[src/rtl/seg_pkg.sv]
// Shared definitions for the seg_scan_mux display scanner: blank code, scan states, sizing helper.
package seg_pkg;

  localparam logic [3:0] BLANK_CODE = 4'd10;

  typedef enum logic {
    SHOW = 1'b0,
    GAP  = 1'b1
  } scan_state_t;

  // Ceiling log2 for elaboration-time sizing; clog2(1) is 0.
  function automatic int clog2(input int n);
    int r;
    r = 0;
    for (int k = 0; k < 31; k++) begin
      if ((32'sd1 <<< k) < n) begin
        r = k + 1;
      end else begin
        r = r;
      end
    end
    return r;
  endfunction

endpackage

[src/rtl/seg_lz_mask.sv]
// Leading-zero blank mask: bit i set when nibbles DIGITS-1..i of the display value are all zero.
// Digit 0 is never masked so a zero value still shows a single "0".
module seg_lz_mask #(
  parameter int DIGITS = 4
) (
  input  logic [4*DIGITS-1:0] i_disp,
  output logic [DIGITS-1:0]   o_mask
);

  // Walk from the most significant nibble down, accumulating "everything above is zero".
  always_comb begin : lz_walk
    logic zero_above;
    zero_above = 1'b1;
    o_mask     = {DIGITS{1'b0}};
    for (int i = DIGITS - 1; i >= 0; i--) begin
      zero_above = zero_above & (i_disp[4*i +: 4] == 4'd0);
      if (i > 0) begin
        o_mask[i] = zero_above;
      end else begin
        o_mask[i] = 1'b0;
      end
    end
  end

endmodule

[src/rtl/seg_scan_mux.sv]
// Multiplexed common-anode 7-segment scanner with frame-synchronous value commit and blanking gaps.
// Define SEG_SCAN_LZB_EN to enable leading-zero blanking.
module seg_scan_mux
  import seg_pkg::*;
#(
  parameter int DIGITS       = 4,
  parameter int CLK_DIV      = 50000,
  parameter int BLANK_CYCLES = 2
) (
  input  logic                clk,
  input  logic                rst_n,
  input  logic [4*DIGITS-1:0] value_i,
  input  logic                load_i,
  output logic [3:0]          num_o,
  output logic [DIGITS-1:0]   dig_o,
  output logic                frame_o
);

  localparam int MAX_DB = (CLK_DIV > BLANK_CYCLES) ? CLK_DIV : BLANK_CYCLES;
  localparam int TW     = clog2((MAX_DB > 2) ? MAX_DB : 2);
  localparam int IW     = clog2((DIGITS > 2) ? DIGITS : 2);

  localparam logic [TW-1:0] T_ZERO    = {TW{1'b0}};
  localparam logic [TW-1:0] T_ONE     = TW'(1);
  localparam logic [TW-1:0] SHOW_LOAD = TW'(CLK_DIV - 1);
  localparam logic [TW-1:0] GAP_LOAD  = TW'((BLANK_CYCLES > 0) ? BLANK_CYCLES - 1 : 0);
  localparam logic [TW-1:0] BOOT_LOAD = TW'((BLANK_CYCLES > 1) ? BLANK_CYCLES - 2 : 0);
  localparam logic [IW-1:0] IDX_ZERO  = {IW{1'b0}};
  localparam logic [IW-1:0] IDX_ONE   = IW'(1);
  localparam logic [IW-1:0] LAST_IDX  = IW'(DIGITS - 1);

  scan_state_t         r_state;
  logic [TW-1:0]       r_timer;
  logic [IW-1:0]       r_idx;
  logic                r_boot;
  logic [4*DIGITS-1:0] r_disp;
  logic [4*DIGITS-1:0] r_pend;
  logic                r_pend_vld;
  logic [3:0]          r_num;
  logic [DIGITS-1:0]   r_dig;
  logic                r_frame;

  scan_state_t         w_state_nx;
  logic [TW-1:0]       w_timer_nx;
  logic [IW-1:0]       w_idx_nx;
  logic [IW-1:0]       w_idx_inc;
  logic                w_enter_show;
  logic                w_enter0;
  logic [4*DIGITS-1:0] w_disp_nx;
  logic [4*DIGITS-1:0] w_pend_nx;
  logic                w_pend_vld_nx;
  logic                w_lz_blank;
  logic [3:0]          w_num_nx;
  logic [DIGITS-1:0]   w_dig_nx;

  assign w_idx_inc = (r_idx == LAST_IDX) ? IDX_ZERO : (r_idx + IDX_ONE);
  assign w_enter0  = w_enter_show & (w_idx_nx == IDX_ZERO);

  // The reset GAP has no entry edge, so r_boot stretches it to the full BLANK_CYCLES.
  always_comb begin
    w_state_nx   = r_state;
    w_timer_nx   = r_timer;
    w_idx_nx     = r_idx;
    w_enter_show = 1'b0;
    case (r_state)
      SHOW: begin
        if (r_timer != T_ZERO) begin
          w_timer_nx = r_timer - T_ONE;
        end else if (BLANK_CYCLES == 0) begin
          w_state_nx   = SHOW;
          w_timer_nx   = SHOW_LOAD;
          w_idx_nx     = w_idx_inc;
          w_enter_show = 1'b1;
        end else begin
          w_state_nx = GAP;
          w_timer_nx = GAP_LOAD;
        end
      end
      GAP: begin
        if (r_boot && (BLANK_CYCLES > 1)) begin
          w_timer_nx = BOOT_LOAD;
        end else if (r_timer != T_ZERO) begin
          w_timer_nx = r_timer - T_ONE;
        end else begin
          w_state_nx   = SHOW;
          w_timer_nx   = SHOW_LOAD;
          w_idx_nx     = w_idx_inc;
          w_enter_show = 1'b1;
        end
      end
      default: begin
        w_state_nx = GAP;
        w_timer_nx = T_ZERO;
        w_idx_nx   = LAST_IDX;
      end
    endcase
  end

  // A load on the commit edge bypasses pending so it lands in this frame's digit 0.
  always_comb begin
    w_disp_nx     = r_disp;
    w_pend_nx     = r_pend;
    w_pend_vld_nx = r_pend_vld;
    if (w_enter0) begin
      if (load_i) begin
        w_disp_nx     = value_i;
        w_pend_nx     = value_i;
        w_pend_vld_nx = 1'b0;
      end else if (r_pend_vld) begin
        w_disp_nx     = r_pend;
        w_pend_vld_nx = 1'b0;
      end else begin
        w_disp_nx = r_disp;
      end
    end else if (load_i) begin
      w_pend_nx     = value_i;
      w_pend_vld_nx = 1'b1;
    end else begin
      w_pend_nx = r_pend;
    end
  end

`ifdef SEG_SCAN_LZB_EN
  logic [DIGITS-1:0] w_lz_mask;

  seg_lz_mask #(
    .DIGITS (DIGITS)
  ) u_lz_mask (
    .i_disp (w_disp_nx),
    .o_mask (w_lz_mask)
  );

  assign w_lz_blank = w_lz_mask[w_idx_nx];
`else
  assign w_lz_blank = 1'b0;
`endif

  always_comb begin
    w_num_nx = BLANK_CODE;
    w_dig_nx = {DIGITS{1'b1}};
    if (w_state_nx == SHOW) begin
      w_dig_nx = ~(DIGITS'(1) << w_idx_nx);
      if (w_lz_blank) begin
        w_num_nx = BLANK_CODE;
      end else begin
        w_num_nx = w_disp_nx[4*w_idx_nx +: 4];
      end
    end else begin
      w_num_nx = BLANK_CODE;
    end
  end

  // Outputs are registered from next-state values so they line up with the state they describe.
  always_ff @(posedge clk or negedge rst_n) begin
    if (!rst_n) begin
      r_state    <= GAP;
      r_timer    <= T_ZERO;
      r_idx      <= LAST_IDX;
      r_boot     <= 1'b1;
      r_disp     <= {(4*DIGITS){1'b0}};
      r_pend     <= {(4*DIGITS){1'b0}};
      r_pend_vld <= 1'b0;
      r_num      <= BLANK_CODE;
      r_dig      <= {DIGITS{1'b1}};
      r_frame    <= 1'b0;
    end else begin
      r_state    <= w_state_nx;
      r_timer    <= w_timer_nx;
      r_idx      <= w_idx_nx;
      r_boot     <= 1'b0;
      r_disp     <= w_disp_nx;
      r_pend     <= w_pend_nx;
      r_pend_vld <= w_pend_vld_nx;
      r_num      <= w_num_nx;
      r_dig      <= w_dig_nx;
      r_frame    <= w_enter0;
    end
  end

  assign num_o   = r_num;
  assign dig_o   = r_dig;
  assign frame_o = r_frame;

endmodule
[config.mk]
export PLATFORM = ihp-sg13g2
export DESIGN_NAME = seg_scan_mux
export DESIGN_NICKNAME = d
export VERILOG_FILES = /design/src/rtl/seg_pkg.sv /design/src/rtl/seg_lz_mask.sv /design/src/rtl/seg_scan_mux.sv
export SDC_FILE = /design/constraint.sdc
export NUM_CORES = 1
export LEC_CHECK = 0
export BUFFER_PORTS_ARGS = -buffer_cell sg13g2_buf_4
export CAP_MARGIN = 20
export CORE_MARGIN = 20
export CORE_UTILIZATION = 60
export CTS_CLUSTER_SIZE = 4
export DETAILED_ROUTE_END_ITERATION = 10
export PLACE_DENSITY_LB_ADDON = 0.25
export SYNTH_ARGS = -nofsm -noshare
export SYNTH_HDL_FRONTEND = slang
export SYNTH_SLANG_ARGS = --single-unit
[constraint.sdc]
create_clock -name clk -period 2.97 [get_ports clk]
set_clock_uncertainty 0.2 [all_clocks]
set_input_delay 0.1485 -clock clk [delete_from_list [all_inputs] [get_ports clk]]
set_output_delay 0.1485 -clock clk [all_outputs]
set_load 0.02 [all_outputs]
==> metrics.txt, run 1 <==
RSZ-0062 raised after global routing false; DR WL Metal3 roughly 3400 um; DRT iter0 DRCs between 100 and 150; vias per cell a little over 6; reg2reg path depth 8; final worst setup slack between 0.8 and 0.9 ns; CP peak stage delay just over 0.4 ns; Rows 24; placed cell areas between 5000 and 6000 um^2; Area growth syn-to-layout 21.8%; Cells after Synth 272; Worst EP required approximately 3.0 ns; Leak roughly 180 nW; vias in the first global route between 2,000 and 2,500; TritonCTS clock tree done; CP cell instances nor4_2 > and4_1 > nand4_1 > buf_1 > a22oi_1 > nand3_1 > mux4_1 > nor2_1; CP bufs+invs 1; worst-margin pin slew about 0.44 ns; First-pass DRT Iterations 4; Seq/Total Area, Yosys between 50% and 60%; Worst R2R Start r_timer[6]$_DFF_PN0_; antenna-violating nets left 0; Tcrit/Tclk final between 70% and 80%; endpoints failing hold 0; crit path from r_timer[6]$_DFF_PN0_; maximum operating frequency around 0.47 GHz; Top FF cell, synth dfrbpq_1; Die W between 100 and 150 um; detailed-route DRC error count 0; CTS resizes 0; total track usage a little over 7%; IO Count 28; tap cell count 0; # port buffers 27; WL Metal2 between 5000 and 6000 um; DP Cell Count roughly 310; Setup TNS 0 ns; crit path to num_o[1]$_DFF_PN1_; initial core utilization 62.2%; crit-path leading delay family simple AND/OR/NAND/NOR gates; critical path's slowest cell nand4_1; GRT Residual Overflow 0; internal reg-to-reg setup slack ~0.85 ns; failing checks fanout limit; Max clock buf depth 2; gpl congestion roughly 0.48; MaxCap Viol Count 0; CP Launch Type register; Metal4 WL 187 um; final std cells w/o fill 352; CTS Buf Count 17; synth warn 1; dpl ws roughly 0.85 ns; clock root buffer buf_4; Rel. slew slack approximately 83%; CP Class reg2reg; initial antenna violation count 0; PwrDens between 400 and 500 nW/um^2; Clk Latency, worst-skew pair 0.33 ns; drt wl/cell about 25 um; Max rail drop VDD about 3.2 mV; Final nets approximately 370; Worst Path Max Fanout 8; max-fanout violation count 1; CP Capture Type register; largest net degree at the start of global routing 17; detailed-route via count ~2,200; CTS sink cnt 62; Post-Syn Area per Cell just under 20 um^2; status complete, but fails checks; DIE AREA about 18,000 um^2; CTS clk-pin slew, worst paths 0.03 ns; share of layout cells above drive strength 1 14.5%; final WL 8690 um; endpoints failing setup 0; first-pass GRT wire length 14,100 um; setup bufs post-CTS 0; CTS H-Tree Depth 4; RR Endpoint num_o[1]$_DFF_PN1_; Layout fillers 338; number of distinct library cells after synthesis 37; Synth Cell Area about 5300 um^2; Critical Path Stages 8; Final HPWL DP between 6000 and 7000 um; antenna cells 0; Worst Hold Class reg2reg; Seq cells post-synth 62; minimum clock period about 2.1 ns; core area 8450 um^2; Final Max Slew Viols 0; net count after synthesis a little under 300; die extent in y between 100 and 150 um; post-route design area between 6000 and 7000 um^2; Worst EP arrival about 2.1 ns
-- power breakdown --
part / switching (W) / internal [W]
Clock: 0.000226 / 0.000406
Combinational: 0.000319 / 0.000302
Sequential: 0.0000958 / 0.00147
-- metal layers --
layer | share of wire [%] | track usage, % | up-vias
Metal5 | 0 | 0 | -
Metal4 | 2.2 | 0.268 | 0
Metal3 | 39 | 10.2 | 31
Metal2 | 58 | 19.3 | 982
Metal1 | - | - | 1149
-- cell usage in the layout, fill, tap and decap left out, types with 2 or more instances in the layout --
master,Yosys,routed
dfrbpq_1,62,62
nand3_1,30,30
buf_4,3,28
nor2_1,26,26
nand2_1,26,26
dlygate4sd3_1,0,24
buf_1,5,23
mux2_1,16,16
buf_8,3,16
inv_1,12,14
a22oi_1,11,11
a21oi_1,9,9
xnor2_1,8,8
o21ai_1,8,8
nor2b_1,5,5
nor3_1,5,5
nand4_1,5,5
nand2b_1,5,5
and4_1,4,4
or2_1,4,4
nand3b_1,3,3
or4_1,2,2
nor2_2,2,2
and2_1,2,2
mux4_1,2,2
xor2_1,2,2
-- worst min-delay path, delay by kind of cell, from the launching register on --
kind            cells  cell delay, ns
flops               1            0.18
compound gates      1            0.05
buf+inv             1            0.03
-- what timing repair did --
| item | 4_1_cts | 5_1_grt |
|---|---|---|
| hold buffers | 24 | 0 |
| endpoints found under the hold margin | 39 | 0 |
| setup endpoints to repair | 0 | 0 |
-- flip-flops by register name, summed over array words and instances, names as in the netlist --
register and flops:
num_o 4, frame_o 1, r_boot 1, r_idx 2, r_pend 16, dig_o 4
r_pend_vld 1, r_state 1, r_timer 16, r_disp 16
-- final cells by class --
class	instances	area [um^2]	area share, %
clock buffer	17	392	6.12
clock inverter	2	10.9	0.170
inverter	13	72.6	1.13
multi-input combinational	183	1940	30.2
sequential	62	3040	47.4
tie	1	7.26	0.113
timing repair buffer	74	951	14.8
-- worst min path at each step --
stage | start | to | depth (start not counted)
after floorplan | rst_n | dig_o[0]$_DFF_PN1_ | 0
after global placement | r_pend[7]$_DFFE_PN0P_ | r_pend[7]$_DFFE_PN0P_ | 2
after detailed placement | r_pend[5]$_DFFE_PN0P_ | r_pend[5]$_DFFE_PN0P_ | 2
after CTS | r_pend[5]$_DFFE_PN0P_ | r_pend[5]$_DFFE_PN0P_ | 2
after global routing | r_pend[5]$_DFFE_PN0P_ | r_pend[5]$_DFFE_PN0P_ | 2
final | r_pend[5]$_DFFE_PN0P_ | r_pend[5]$_DFFE_PN0P_ | 2
-- cell families after synthesis --
| group | share of synthesized area [%] |
|---|---|
| other | 0.138 |
| AOI/OAI and AO/OA | 5.72 |
| DFF | 57.8 |
| buffers and inverters | 5.28 |
| and+or+nand+nor | 21.4 |
| xor gates and xnor gates | 2.76 |
| muxes | 6.97 |
-- Yosys cell counts, types with 3 or more instances --
cell      count  share of area, %
and4_1        4               1.1
or2_1         4              0.69
buf_1         5              0.69
xnor2_1       8               2.2
dfrbpq_1     62                58
nand2b_1      5              0.86
o21ai_1       8               1.4
buf_8         3               1.3
buf_4         3              0.83
mux2_1       16               5.5
nor2_1       26               3.6
nand3b_1      3              0.72
a22oi_1      11               2.3
nor2b_1       5              0.86
nand2_1      26               3.6
nand4_1       5               1.0
nor3_1        5              0.86
a21oi_1       9               1.6
inv_1        12               1.2
nand3_1      30               5.2
-- through the flow --
stage / util (%) / hold slack (ns) / total power [W]
floorplan: - / 0.0455 / 0.00199
global placement: 66.4 / 0.0800 / 0.00213
detailed placement: 66.4 / 0.0833 / 0.00216
CTS: 75.8 / 0.0945 / 0.00283
global route: 75.8 / 0.115 / 0.00294
finish: 75.8 / 0.101 / 0.00282
(Power assumes the default switching activity.)
==> run 2, diff against run 1 <==
--- a/config.mk
+++ b/config.mk
@@ -8,7 +8,7 @@
 export BUFFER_PORTS_ARGS = -buffer_cell sg13g2_buf_4
 export CAP_MARGIN = 20
 export CORE_MARGIN = 20
-export CORE_UTILIZATION = 60
+export CORE_UTILIZATION = 53
 export CTS_CLUSTER_SIZE = 4
 export DETAILED_ROUTE_END_ITERATION = 10
 export PLACE_DENSITY_LB_ADDON = 0.25
==> constraint.sdc (replaced) <==
create_clock -name clk -period 1.9 [get_ports clk]
set_clock_uncertainty 0.2 [all_clocks]
set_input_delay 0.095 -clock clk [delete_from_list [all_inputs] [get_ports clk]]
set_output_delay 0.095 -clock clk [all_outputs]
set_load 0.02 [all_outputs]
==> run 2 against run 1 <==
The run still ends with fanout limit unresolved; combinational power up 60%; non-clock buffer count up 8; first-iteration DRC count up 14%; maximum frequency up 15%; global-route usage down 0.55 points; total power up 57%; hold slack better by 0.014 ns.
==> metrics.txt, run 2 (synthesis results as in run 1) <==
status complete, but fails checks; failing checks fanout limit; Setup TNS 0 ns; # port buffers 27; core area about 9400 um^2; DR WL Metal3 3500 um; Worst Hold Class in2async; total track usage ~6.6%; largest net degree at the start of global routing 17; MaxCap Viol Count 0; Clk Latency, worst-skew pair approximately 0.33 ns; CP cell instances or4_1 > nor2_2 > nand4_1 > buf_2 > buf_1 > nand2_1 > nand3_1 > mux4_1 > nor2_1; maximum operating frequency around 0.54 GHz; clock root buffer buf_4; detailed-route DRC error count 0; critical path's slowest cell or4_1; Layout fillers 400; CTS Buf Count 17; CP Class reg2reg; first-pass GRT wire length 14,400 um; minimum clock period roughly 1.8 ns; Final Max Slew Viols 0; detailed-route via count around 2,200; Tcrit/Tclk final 97.3%; total power 0.00443 W; top flop regs r_disp x16, r_pend x16, r_timer x16; Sequential Area 3040 um^2; antenna cells 0; WHS approximately 0.12 ns; CP Launch Type register; crit-path leading delay family simple AND/OR/NAND/NOR gates; Max rail drop VDD around 8.8 mV; most frequent cells in the layout dfrbpq_1 (62), nand3_1 (30), buf_4 (28), nor2_1 (26), nand2_1 (26); Metal4 WL roughly 180 um; Max clock buf depth 2; vias per cell roughly 6.0; antenna-violating nets left 0; share of layout cells above drive strength 1 16.7%; final WL 8840 um; Multi-input gate area 1940 um^2; Worst EP required 1.91 ns; final worst setup slack between 0.05 and 0.06 ns; Final nets roughly 380; Die W ~140 um; initial core utilization a little under three fifths; IO Count 28; GRT Residual Overflow 0; TritonCTS clock tree done; First-pass DRT Iterations 4; DRT iter0 DRCs 124; worst-margin pin slew 0.285 ns; dpl ws between 0.01 and 0.015 ns; PwrDens roughly 680 nW/um^2; die extent in y approximately 140 um; CTS H-Tree Depth 4; final std cells w/o fill 360; WL Metal2 a little over 5000 um; endpoints failing hold 0; max-fanout violation count 1; Area growth syn-to-layout 23.2%; Final HPWL DP between 6000 and 7000 um; CP bufs+invs 2; Leak about 240 nW; CP Capture Type register; CTS clk-pin slew, worst paths approximately 0.03 ns; Rows 25; endpoints failing setup 0; tap cell count 0; Worst EP arrival roughly 1.9 ns; DIE AREA about 19,000 um^2; RSZ-0062 raised after global routing true; gpl congestion roughly 0.47; Rel. slew slack between 80 and 90%; drt wl/cell 24.6 um; DP Cell Count about 310; CTS sink cnt a little over 60; vias in the first global route around 2,300; initial antenna violation count 0; commonest non-fill, non-tap cell in the layout dfrbpq_1; CP peak stage delay about 0.27 ns; Worst Path Max Fanout 8
==> run 2: cell count changes in the layout (fill, tap and decap cells not counted) <==
| cell | delta |
|---|---|
| buf_2 | +7 |
| and4_1 | -1 |
| and4_2 | +1 |
| buf_8 | +1 |
| buf_1 | +2 |
| dlygate4sd3_1 | -2 |
==> run 2: cell type report <==
class,instances,share of cell area (%)
Tie cell,1,0.112
Timing Repair Buffer,82,15.7
Sequential cell,62,46.9
Clock buffer,17,6.05
Multi-Input combinational cell,183,29.9
Clock inverter,2,0.168
Inverter,13,1.12
==> run 2: stage by stage <==
| stage | util [%] | cell area (um^2) |
|---|---|---|
| 2_1_floorplan | - | 5260 |
| 3_3_place_gp | 60.4 | 5670 |
| 3_5_place_dp | 60.4 | 5670 |
| 4_1_cts | 68.6 | 6440 |
| 5_1_grt | 69.0 | 6480 |
| 6_report | 69.0 | 6480 |
==> run 2: timing repair <==
item / in CTS / in global routing
hold endpoints to repair: 54 / 0
pin swaps: 0 / 3
resized for setup: 1 / 2
setup endpoints to repair: 1 / 5
setup buffers: 0 / 5
hold buffers: 22 / 0
==> run 2: report_power, final <==
part / switching, W / internal, W
registers: 0.000149 / 0.00229
logic: 0.000513 / 0.000484
clock network: 0.000357 / 0.000636
total: 0.00102 / 0.00341
==> run 2: path summary, 6_finish.rpt <==
| path | from | end | slack (ns) | cells after the start |
|---|---|---|---|---|
| setup / recovery | r_timer[1]$_DFF_PN0_ | num_o[1]$_DFF_PN1_ | 0.05 | 9 |
| hold / removal | rst_n | r_pend[2]$_DFFE_PN0P_ | 0.12 | 2 |
| setup reg to reg | r_timer[1]$_DFF_PN0_ | num_o[1]$_DFF_PN1_ | 0.05 | 9 |
| hold reg to reg | r_disp[0]$_DFF_PN0_ | r_disp[0]$_DFF_PN0_ | 0.12 | 2 |
| min in group clk | r_disp[0]$_DFF_PN0_ | r_disp[0]$_DFF_PN0_ | 0.12 | 2 |
| max in group asynchronous | rst_n | r_disp[1]$_DFF_PN0_ | 0.86 | 4 |
==> run 2: per-layer routing <==
| layer | part of all wire (%) | track usage [%] |
|---|---|---|
| Metal2 | 58 | 17.5 |
| Metal3 | 40 | 9.64 |
| Metal4 | 2.1 | 0.144 |
| Metal5 | 0 | 0 |
==> run 3, diff against run 2 <==
--- a/config.mk
+++ b/config.mk
@@ -5,8 +5,8 @@
 export SDC_FILE = /design/constraint.sdc
 export NUM_CORES = 1
 export LEC_CHECK = 0
+export ABC_AREA = 1
 export BUFFER_PORTS_ARGS = -buffer_cell sg13g2_buf_4
-export CAP_MARGIN = 20
 export CORE_MARGIN = 20
 export CORE_UTILIZATION = 53
 export CTS_CLUSTER_SIZE = 4
==> run 3 against run 2 <==
The run ends with fanout limit, setup timing unresolved; critical path depth increased by 7; design area up 14%; worst setup slack worse by 0.28 ns; core utilization grew 10 points; total power increased by 8.4%; non-clock buffer count grew 65; via count increased by 29%; global-route usage up 0.96 points; critical endpoint unchanged; area after synthesis about the same; sequential share of layout area is 5.9 points lower; sequential power about the same.
==> metrics.txt, run 3 <==
TritonCTS clock tree done; Post-Syn Area per Cell 15.5 um^2; Tcrit/Tclk final 112%; Leak 185 nW; antenna-violating nets left 0; CP Capture Type register; Synth area leader dfrbpq_1; Metal3 usage 10.9%; net count after synthesis around 360; endpoints failing hold 0; maximum operating frequency 0.470 GHz; clock root buffer buf_4; Multi-input gate area roughly 1900 um^2; Final Max Slew Viols 0; Rows 25; max-fanout violation count 1; DRT iter0 DRCs between 150 and 200; main combinational cell family by area after synthesis simple AND/OR/NAND/NOR gates; Top FF cell, synth dfrbpq_1; Area growth syn-to-layout 41.1%; Clk Latency, worst-skew pair roughly 0.33 ns; die extent in y roughly 140 um; post-synthesis mux area share 0%; IO Count 28; reg2reg path depth 16; RR Endpoint num_o[1]$_DFF_PN1_; first-pass GRT wire length between 15,000 and 20,000 um; RSZ-0062 raised after global routing true; detailed-route DRC error count 0; vias per cell between 5 and 6; core area about 9400 um^2; PwrDens about 650 nW/um^2; antenna cells 0; Worst Hold Path Cells 2; top cells by area, synth dfrbpq_1 (58%), nand2_1 (9.9%), o21ai_1 (6.7%), a21oi_1 (6.4%), inv_1 (5.2%); # port buffers 27; top flop regs r_disp x16, r_pend x16, r_timer x16; most frequent cells in the layout buf_1 (81), nand2_1 (61), dfrbpq_1 (60), inv_1 (49), o21ai_1 (39); synth warn 1; Max rail drop VDD roughly 15 mV; CP Launch Type register; worst-margin pin slew 0.230 ns; Seq/Total Area, Yosys between 50% and 60%; Worst Path Max Fanout 4; total power just under 0.005 W; final WL between 10,000 and 15,000 um; initial antenna violation count 0; largest net degree at the start of global routing 17; CTS clk-pin slew, worst paths around 0.030 ns; Worst R2R Start r_timer[1]$_DFF_PN0_; Final nets 512; initial core utilization ~56%; simple logic cell fraction of the synthesized area about 20%; CTS H-Tree Depth 4; detailed-route via count about 2,800; endpoints failing setup 25; XOR/XNOR Fraction of Synth Area 0.828%; Die W approximately 140 um; Worst Hold Class reg2reg; most frequent cell after synthesis nand2_1; share of layout cells above drive strength 1 a little under a fifth; minimum clock period ~2.1 ns; vias in the first global route approximately 2,800; Metal4 Usage GRT less than 1%; compound-cell area share of the yosys netlist between 10 and 15%; Worst EP required 1.91 ns; Sequential Area 3040 um^2; internal reg-to-reg setup slack -0.23 ns; Final HPWL DP approximately 6800 um; Hold Path Sink r_pend[10]$_DFFE_PN0P_; CTS Buf Count 17; Layout fillers between 300 and 400; Top Usage Layer GRT Metal2; share of the synthesized area in the top cell type 57.8%; total track usage around 7.5%; number of distinct library cells after synthesis 22; final worst setup slack -0.228 ns; Setup TNS -2.49 ns; CTS sink cnt 62; status complete, but fails checks; MaxCap Viol Count 0; Rel. slew slack about nine tenths; failing checks fanout limit, setup timing; Max clock buf depth 2; Synth Cell Area around 5300 um^2; CP Class reg2reg; Seq cells post-synth 62; grt Metal2 use about a fifth; commonest non-fill, non-tap cell in the layout buf_1; start point of the worst hold path r_pend[10]$_DFFE_PN0P_; Cells after Synth between 300 and 400; tap cell count 0; gpl congestion around 0.5; drt wl/cell 20.3 um; First-pass DRT Iterations 4; Worst EP arrival roughly 2.1 ns; GRT Residual Overflow 0; synth cell count leaders nand2_1 (72), dfrbpq_1 (62), inv_1 (50); DIE AREA about 20,000 um^2
run 3: how the worst max path moves through the flow:
stage	from	end	slack, ns	cells after the start
final	r_timer[1]$_DFF_PN0_	num_o[1]$_DFF_PN1_	-0.23	16
after global routing	r_timer[1]$_DFF_PN0_	num_o[1]$_DFF_PN1_	-0.44	14
after CTS	r_timer[1]$_DFF_PN0_	num_o[1]$_DFF_PN1_	-0.15	14
after detailed placement	r_timer[1]$_DFF_PN0_	num_o[1]$_DFF_PN1_	-0.17	14
after global placement	r_timer[1]$_DFF_PN0_	num_o[1]$_DFF_PN1_	-0.08	14
after floorplan	r_timer[1]$_DFF_PN0_	num_o[3]$_DFF_PN1_	-0.38	14
run 3: what timing repair did:
| action | CTS | global route |
|---|---|---|
| pin swaps | 1 | 15 |
| gates resized for setup | 1 | 19 |
| setup endpoints to repair | 13 | 39 |
| setup buffers | 1 | 12 |
| hold buffers | 36 | 0 |
| endpoints found under the hold margin | 50 | 0 |
run 3: critical path, stage by stage (launching register included):
cell	delay (ns)
dfrbpq_2	0.19
nor2_2	0.06
nand4_1	0.13
nor3_2	0.11
nand4_1	0.18
nor3_2	0.13
nand4_1	0.18
nor3_2	0.13
buf_1	0.11
inv_2	0.04
buf_2	0.08
o21ai_1	0.08
buf_1	0.13
nand2_2	0.07
o21ai_1	0.10
nor2_1	0.05
nor2_1	0.05
run 3: final cells by class:
| class | count | area share (%) |
|---|---|---|
| Clock buffer | 30 | 6.56 |
| Clock inverter | 2 | 0.147 |
| Tie cell | 1 | 0.0979 |
| Sequential cell | 62 | 41.0 |
| Timing Repair Buffer | 147 | 22.7 |
| Multi-Input combinational cell | 212 | 25.5 |
| Inverter | 52 | 3.99 |
run 3: cell families after synthesis:
logic type                after synthesis
and+or+nand+nor                       131
AOI/OAI and AO/OA                      78
buffers and inverters                  65
DFF                                    62
xor gates and xnor gates                3
other                                   1
run 3: report_power, final:
| group | internal, W | switching (W) | total, W |
|---|---|---|---|
| sequential | 0.00232 | 0.000145 | 0.00247 |
| combinational | 0.000565 | 0.000675 | 0.00124 |
| clock | 0.000713 | 0.000387 | 0.00110 |
run 3: metrics by stage:
step                util (%)  hold WS, ns  area (um^2)  setup WS [ns]  instances
finish                  79.0       0.0969         7420         -0.228        506
CTS                     77.5       0.0982         7270         -0.155        495
global route            79.0        0.107         7420         -0.437        506
floorplan                  -     -0.00799         5330         -0.379        340
detailed placement      65.8       0.0731         6180         -0.166        426
global placement        65.8       0.0686         6180        -0.0787        426
run 3: metal layers:
layer	up-vias	wire, um
Metal5	-	31
Metal4	5	471
Metal3	83	4000
Metal2	1256	5760
Metal1	1466	-
